<file path="config.mk">
export PLATFORM = ihp-sg13g2
export DESIGN_NAME = br_writer_flat
export DESIGN_NICKNAME = d
export VERILOG_FILES = /design/src/rtl/br_writer_pkg.sv /design/src/rtl/br_writer_if.sv /design/src/rtl/br_bitpacker.sv /design/src/rtl/br_writer.sv /design/src/flat_wrapper.sv
export SDC_FILE = /design/constraint.sdc
export NUM_CORES = 1
export LEC_CHECK = 0
export ABC_AREA = 1
export ABC_CLOCK_PERIOD_IN_PS = 2400
export BUFFER_PORTS_ARGS = -buffer_cell sg13g2_buf_2
export CORE_ASPECT_RATIO = 1.25
export CORE_MARGIN = 20
export CORE_UTILIZATION = 57
export CTS_BUF_LIST = sg13g2_buf_16
export DETAILED_ROUTE_END_ITERATION = 8
export PLACE_DENSITY = 0.76
export SETUP_SLACK_MARGIN = 0.02
export SLEW_MARGIN = 20
export SYNTH_ARGS = -nofsm -noshare
export SYNTH_HDL_FRONTEND = slang
export SYNTH_SLANG_ARGS = --single-unit
</file>
<file path="constraint.sdc">
create_clock -name clk -period 2.4 [get_ports clk]
set_input_delay 0.24 -clock clk [delete_from_list [all_inputs] [get_ports clk]]
set_output_delay 0.24 -clock clk [all_outputs]
set_load 0.02 [all_outputs]
</file>
<file path="src/rtl/br_writer_pkg.sv">
// br_writer_pkg: shared constants, FSM encoding and the chunk mask helper
// for the bit-reservoir writer.
package br_writer_pkg;

  localparam int BR_ADDR_W = 8;
  localparam int BR_DEPTH  = 256;
  localparam int WORD_W    = 16;
  localparam int NBITS_W   = 5;

  typedef enum logic [0:0] {
    ST_ACCEPT = 1'b0,
    ST_FLUSH  = 1'b1
  } br_state_e;

  // Low n bits set; lengths above WORD_W saturate to a full word.
  function automatic logic [WORD_W-1:0] chunk_mask(input logic [NBITS_W-1:0] n);
    if (n >= NBITS_W'(WORD_W)) return '1;
    return (WORD_W'(1) << n) - WORD_W'(1);
  endfunction

endpackage

</file>
<file path="src/rtl/br_writer_if.sv">
// br_writer_if: variable-length chunk input stream of the reservoir writer.
//   in_valid  chunk present
//   in_ready  chunk taken when in_valid && in_ready
//   in_data   chunk bits, right-aligned
//   in_nbits  chunk length 0..16 (0 = accepted, nothing appended)
interface br_writer_if;
  import br_writer_pkg::*;

  logic                in_valid;
  logic                in_ready;
  logic [WORD_W-1:0]   in_data;
  logic [NBITS_W-1:0]  in_nbits;

  modport master (output in_valid, output in_data, output in_nbits, input in_ready);
  modport slave  (input in_valid, input in_data, input in_nbits, output in_ready);

endinterface

</file>
<file path="src/rtl/br_bitpacker.sv">
// br_bitpacker: MSB-first shift-append accumulator for the reservoir writer.
//   clk, resetn, clear  clock, sync active-low reset, sync clear
//   push, nbits, data   append nbits of data (right-aligned) this cycle
//   flush_take          discard the partial word (it has been written out)
//   fill                number of pending bits held (0..15)
//   word_vld, word      a full 16-bit word completes with this push
//   flush_word          pending bits moved to the MSBs, zero-padded
module br_bitpacker
  import br_writer_pkg::*;
(
  input  logic                clk,
  input  logic                resetn,
  input  logic                clear,
  input  logic                push,
  input  logic [NBITS_W-1:0]  nbits,
  input  logic [WORD_W-1:0]   data,
  input  logic                flush_take,
  output logic [NBITS_W-1:0]  fill,
  output logic                word_vld,
  output logic [WORD_W-1:0]   word,
  output logic [WORD_W-1:0]   flush_word
);

  // Only the low 'fill' bits of acc are meaningful; fill never exceeds 15
  // between cycles, so 16 bits of storage suffice.
  logic [WORD_W-1:0]    acc;
  logic [NBITS_W-1:0]   n_eff;
  logic [2*WORD_W-1:0]  acc_cat;
  logic [NBITS_W-1:0]   fill_sum;
  logic [NBITS_W-1:0]   sh;

  always_comb begin
    n_eff      = (nbits > NBITS_W'(WORD_W)) ? NBITS_W'(WORD_W) : nbits;
    acc_cat    = ({{WORD_W{1'b0}}, acc} << n_eff) | {{WORD_W{1'b0}}, data & chunk_mask(n_eff)};
    // 15 + 16 = 31 still fits in five bits.
    fill_sum   = fill + n_eff;
    word_vld   = push && (fill_sum >= NBITS_W'(WORD_W));
    sh         = fill_sum - NBITS_W'(WORD_W);
    word       = WORD_W'(acc_cat >> sh);
    // fill == 0 shifts everything out, giving 0, which is never written.
    flush_word = WORD_W'({{WORD_W{1'b0}}, acc} << (NBITS_W'(WORD_W) - fill));
  end

  always_ff @(posedge clk) begin
    if (!resetn || clear) begin
      acc  <= '0;
      fill <= '0;
    end else if (flush_take) begin
      acc  <= '0;
      fill <= '0;
    end else if (push) begin
      acc  <= acc_cat[WORD_W-1:0];
      fill <= word_vld ? sh : fill_sum;
    end
  end

endmodule

</file>
<file path="src/rtl/br_writer.sv">
// br_writer: write side of the 256x16 bit reservoir. Packs chunks into
// 16-bit words, writes them to the reservoir RAM and tracks occupancy.
//   clk, resetn, clear        clock, sync active-low reset, sync clear
//   in_if                     chunk stream (valid/ready/data/nbits)
//   flush, flush_done         pad-and-write partial word; completion pulse
//   br_we, br_wr_address,
//   br_datain                 registered RAM write port
//   br_update                 reader consumed one word
//   br_count, br_count_is_zero,
//   br_full                   occupancy 0..DEPTH and its flags
//   br_rd_start               address of the oldest held word
module br_writer
  import br_writer_pkg::*;
#(
  parameter int ADDR_W = BR_ADDR_W,
  parameter int DEPTH  = 2**ADDR_W
) (
  input  logic              clk,
  input  logic              resetn,
  input  logic              clear,
  br_writer_if.slave        in_if,
  input  logic              flush,
  output logic              flush_done,
  output logic              br_we,
  output logic [ADDR_W-1:0] br_wr_address,
  output logic [WORD_W-1:0] br_datain,
  input  logic              br_update,
  output logic [ADDR_W:0]   br_count,
  output logic              br_count_is_zero,
  output logic              br_full,
  output logic [ADDR_W-1:0] br_rd_start
);

  localparam logic [ADDR_W+1:0] DEPTH_X = (ADDR_W+2)'(DEPTH);

  br_state_e            state, state_nxt;
  logic [ADDR_W-1:0]    wptr;
  logic                 we_p1, fd_p1;
  logic [WORD_W-1:0]    data_p1;

  logic                 in_rdy, push, flush_take;
  logic                 wr_nxt, fd_nxt;
  logic [WORD_W-1:0]    wdata_nxt;
  logic                 room, dec;
  logic [ADDR_W+1:0]    cnt_pend;

  logic [NBITS_W-1:0]   fill;
  logic                 word_vld;
  logic [WORD_W-1:0]    word, flush_word;

  br_bitpacker u_pack (
    .clk        (clk),
    .resetn     (resetn),
    .clear      (clear),
    .push       (push),
    .nbits      (in_if.in_nbits),
    .data       (in_if.in_data),
    .flush_take (flush_take),
    .fill       (fill),
    .word_vld   (word_vld),
    .word       (word),
    .flush_word (flush_word)
  );

  // The write is registered, so the word sitting on br_we this cycle is
  // not yet in br_count; counting it here keeps a write from landing at DEPTH.
  assign cnt_pend = {1'b0, br_count} + (ADDR_W+2)'(we_p1);
  assign room     = cnt_pend < DEPTH_X;
  assign dec      = br_update && (br_count != '0);

  always_ff @(posedge clk) begin
    if (!resetn || clear) state <= ST_ACCEPT;
    else                  state <= state_nxt;
  end

  always_comb begin
    state_nxt  = state;
    in_rdy     = 1'b0;
    push       = 1'b0;
    flush_take = 1'b0;
    wr_nxt     = 1'b0;
    wdata_nxt  = word;
    fd_nxt     = 1'b0;
    case (state)
      ST_ACCEPT: begin
        in_rdy = room && !flush;
        push   = in_if.in_valid && in_rdy;
        wr_nxt = word_vld;
        if (flush) state_nxt = ST_FLUSH;
      end
      ST_FLUSH: begin
        if (fill == '0) begin
          fd_nxt    = 1'b1;
          state_nxt = ST_ACCEPT;
        end else if (room) begin
          wr_nxt     = 1'b1;
          wdata_nxt  = flush_word;
          flush_take = 1'b1;
          fd_nxt     = 1'b1;
          state_nxt  = ST_ACCEPT;
        end
      end
      default: state_nxt = ST_ACCEPT;
    endcase
  end

  // p0 -> p1: decided write becomes the RAM strobe; pointer and count
  // advance on the edge that retires it.
  always_ff @(posedge clk) begin
    if (!resetn || clear) begin
      wptr     <= '0;
      br_count <= '0;
      we_p1    <= 1'b0;
      fd_p1    <= 1'b0;
      data_p1  <= '0;
    end else begin
      we_p1    <= wr_nxt;
      fd_p1    <= fd_nxt;
      if (wr_nxt) data_p1 <= wdata_nxt;
      if (we_p1)  wptr <= wptr + ADDR_W'(1);
      br_count <= br_count + (ADDR_W+1)'(we_p1) - (ADDR_W+1)'(dec);
    end
  end

  assign in_if.in_ready   = in_rdy;
  assign br_we            = we_p1;
  assign br_wr_address    = wptr;
  assign br_datain        = data_p1;
  assign flush_done       = fd_p1;
  assign br_count_is_zero = (br_count == '0);
  assign br_full          = (br_count == (ADDR_W+1)'(DEPTH));
  assign br_rd_start      = wptr - br_count[ADDR_W-1:0];

endmodule

</file>
<file path="src/flat_wrapper.sv">
// flat-port wrapper written by rule: the top's interface ports become plain ports
module br_writer_flat import br_writer_pkg::*;
#(
  parameter int ADDR_W = BR_ADDR_W,
  parameter int DEPTH  = 2**ADDR_W
)
  (clk, resetn, clear, flush, flush_done, br_we, br_wr_address, br_datain, br_update, br_count, br_count_is_zero, br_full, br_rd_start, in_if_in_valid, in_if_in_data, in_if_in_nbits, in_if_in_ready);
  br_writer_if in_if_i ();
  input  logic clk;
  input  logic resetn;
  input  logic clear;
  input  logic flush;
  output logic flush_done;
  output logic br_we;
  output logic [ADDR_W-1:0] br_wr_address;
  output logic [WORD_W-1:0] br_datain;
  input  logic br_update;
  output logic [ADDR_W:0] br_count;
  output logic br_count_is_zero;
  output logic br_full;
  output logic [ADDR_W-1:0] br_rd_start;
  input wire logic [$bits(in_if_i.in_valid)-1:0] in_if_in_valid;
  input wire logic [$bits(in_if_i.in_data)-1:0] in_if_in_data;
  input wire logic [$bits(in_if_i.in_nbits)-1:0] in_if_in_nbits;
  output wire logic [$bits(in_if_i.in_ready)-1:0] in_if_in_ready;
  assign in_if_i.in_valid = in_if_in_valid;
  assign in_if_i.in_data = in_if_in_data;
  assign in_if_i.in_nbits = in_if_in_nbits;
  assign in_if_in_ready = in_if_i.in_ready;
  br_writer #(.ADDR_W(ADDR_W), .DEPTH(DEPTH)) u_core (.clk(clk), .resetn(resetn), .clear(clear), .in_if(in_if_i), .flush(flush), .flush_done(flush_done), .br_we(br_we), .br_wr_address(br_wr_address), .br_datain(br_datain), .br_update(br_update), .br_count(br_count), .br_count_is_zero(br_count_is_zero), .br_full(br_full), .br_rd_start(br_rd_start));
endmodule
</file>
==> impl_metrics.ini <==
[cts]
cts_setup_buffers = 0
root_buffer = buf_16
clk_latency_ns = 0.23
cts_sinks = 57
cts.reportedPaths.clkPinSlew_ns = 0.02
cts_tree = done
hold_buffers = 0
cts_buffer_depth = 2
cts_inserted_buffers = 17
post_cts_resized = 0
htreeDepth = 4

[placed_design]
io_buffers = 72
post-place-ws_ns = 0.174
gp_congestion = 0.554
place_hpwl_um = 27000

[global_routing]
first_global_vias = 7413
grt_max_degree = 17
track_usage_pct = 12.4
antenna_found_initial = 0
overflow = 0
grt_pass1_wl_um = 49100

[route]
dr.pass1.iters = 5
drtIter0Drc = 692
dr_wl_metal4_um = 4320
wl_metal2_um = 16000
drt_wl_total_um = 32600
drc = 0
antenna_left = 0
top_layer_used = Metal5
routedWlPerCell_um = 24.9
route.metal3.wl_um = 12200
vias = 8451
vias_per_cell = 6.45

[yosys]
synth.distinct_cells = 33
syn_area_um2 = 12500
synth-seq-area-share_pct = 22.4
syn_avg_cell_area_um2 = 10.9
synth_seq_cells = 57
yosysWarnings = 1
syn-instance-count = 1147

[floorplanning]
coreArea_um2 = 21500
initial_utilization_pct = 58.0
fp.dieW_um = 172
std_cell_rows = 43
dieArea_um2 = 35300
well_tap_count = 0
die_y_um = 205
pin_count = 73

[min_path]
hold_class = input pin to flip-flop
hold-path-cell-count = 3
holdPathEnd = u_core.state$_SDFF_PP0_
min_from = flush

[setup_path]
crit_path_max_fanout = 8
reg2reg_to = u_core.br_datain[0]$_SDFFE_PP0P_
rr_worst_depth = 16
worstSetupEndpointType = flip-flop
critPathArrivalTime_ns = 2.13
cp-start-kind = flip-flop
crit_required_ns = 2.47
rr_startpoint = u_core.u_pack.fill[0]$_SDFFE_PP0P_
r2r_slack_ns = 0.34
path_class = flip-flop to flip-flop

[sta]
worstMarginPinSlew_ns = 0.429
slew_violations = 0
fin_crit_sh_pct = 85.9
hold_slack_ns = 0.264
finalSetupTns_ns = 0
relSlewSlack_pct = 82.9
clock_skew_ns = 0.0200
finalSetupViolCount = 0
fmax_mhz = 485
period_minus_slack_ns = 2.06
hold_violations = 0
drv_fanout = 1
setup_ws_ns = 0.338
rsz0062_at_grt = no

[pwr]
irDropWorstVdd_v = 0.0130
leakagePower_nw = 515
power_density_nw_per_um2 = 315

[run]
drv_cap = 0

[outcome]
violations = fanout limit
status = finished, violations left

[layout]
diodes = 0
num-nets-final = 1332
area_growth_syn_to_layout_pct = 12.2
drive_gt1_share_pct = 10.8
-- worst max path at each step --
stage | startpoint | to | slack [ns]
6_report | u_core.u_pack.fill[0]$_SDFFE_PP0P_ | u_core.br_datain[0]$_SDFFE_PP0P_ | 0.34
5_1_grt | u_core.u_pack.fill[0]$_SDFFE_PP0P_ | u_core.br_datain[7]$_SDFFE_PP0P_ | 0.07
4_1_cts | u_core.u_pack.fill[0]$_SDFFE_PP0P_ | u_core.br_datain[12]$_SDFFE_PP0P_ | 0.38
3_5_place_dp | in_if_in_nbits[4] | u_core.br_datain[7]$_SDFFE_PP0P_ | 0.17
3_3_place_gp | in_if_in_nbits[4] | u_core.br_datain[7]$_SDFFE_PP0P_ | 0.20
2_1_floorplan | u_core.br_count[1]$_SDFF_PP0_ | br_rd_start[7] | 0.80
-- power by group --
group	internal (mW)	switching [mW]
Combinational	0.535	0.976
Sequential	1.39	0.0780
Clock	1.03	0.395
Total	2.95	1.45
-- cell usage in the layout, fill, tap and decap left out --
cell type	synthesis	layout
nand3_1	250	250
nand2_1	238	238
nor2_1	99	99
a21oi_1	96	96
buf_1	35	85
buf_2	16	80
inv_1	66	73
o21ai_1	72	72
dfrbpq_1	57	57
tiehi	1	57
nor3_1	27	27
nand2b_1	25	25
xnor2_1	20	20
buf_16	1	17
nor2b_1	16	16
nor2_2	14	14
a22oi_1	13	13
inv_2	11	11
nand4_1	11	11
nand2_2	10	10
xor2_1	10	10
and2_1	8	8
a21o_1	5	5
inv_4	4	4
inv_8	3	3
nand3b_1	3	3
mux2_1	2	2
and3_1	1	1
a21oi_2	1	1
a21o_2	1	1
nand2b_2	1	1
-- Yosys cell counts (all sizes together) --
cell	count	share of area, %
nor2b	16	1.2
tiehi	1	0.058
xor2	10	1.2
mux2	2	0.29
xnor2	20	2.3
o21ai	72	5.2
dfrbpq	57	22
nand2	248	15
a21o	6	0.63
nand4	11	0.96
nand3	250	18
a22oi	13	1.1
nand2b	26	1.9
nand3b	3	0.31
a21oi	97	7.1
and2	8	0.58
buf	82	8.3
and3	1	0.10
inv	84	4.3
nor2	113	7.0
nor3	27	2.0
-- per-layer routing --
metal   vias up  global-route usage, %
Metal4        4                   1.46
Metal2     3811                   34.0
Metal3      506                   16.1
Metal1     4130                      -
Metal5        -                      0
-- cell type report --
class / count / area, um2
clock buffer: 17 / 771
clock inverter: 7 / 38.1
fill: 1287 / 7480
inverter: 84 / 537
multi-input combinational: 923 / 8080
sequential: 57 / 2790
tie: 57 / 414
timing repair buffer: 165 / 1340
-- cell families after synthesis --
group	Yosys count	synth area share (%)
muxes	2	0.291
xor gates and xnor gates	30	3.50
DFF	57	22.4
AOI/OAI and AO/OA	188	14.1
buffers and inverters	166	12.6
other	1	0.0583
and+or+nand+nor	703	47.0
-- sequential cells by signal, indices dropped and copies added, names as in the netlist --
| register | count |
|---|---|
| u_core.br_count | 9 |
| u_core.u_pack.acc | 16 |
| u_core.state | 1 |
| u_core.br_datain | 16 |
| u_core.br_we | 1 |
| u_core.u_pack.fill | 5 |
| u_core.br_wr_address | 8 |
| u_core.flush_done | 1 |
-- per-stage QoR --
stage	power (mW)	instances	util (%)	instance area, um2
after floorplan	2.60	1203	-	12900
after global placement	2.93	1286	61.4	13200
after detailed placement	2.95	1286	61.4	13200
after CTS	4.40	1310	65.1	14000
after global routing	4.63	1310	65.1	14000
final	4.40	1310	65.1	14000
-- worst max-delay path, cell delays in order (launching register included) --
cell	delay, ns
dfrbpq_1	0.25
buf_2	0.16
inv_2	0.06
nor2_2	0.09
nand2_1	0.07
nand2_1	0.11
buf_1	0.17
buf_1	0.18
buf_1	0.19
nand3_1	0.16
nand3_1	0.07
nand3_1	0.09
nand2_1	0.06
nor2_1	0.04
nand2_1	0.04
nand2_1	0.06
a21oi_1	0.10
No activity file was read; power rests on OpenSTA's default activity.
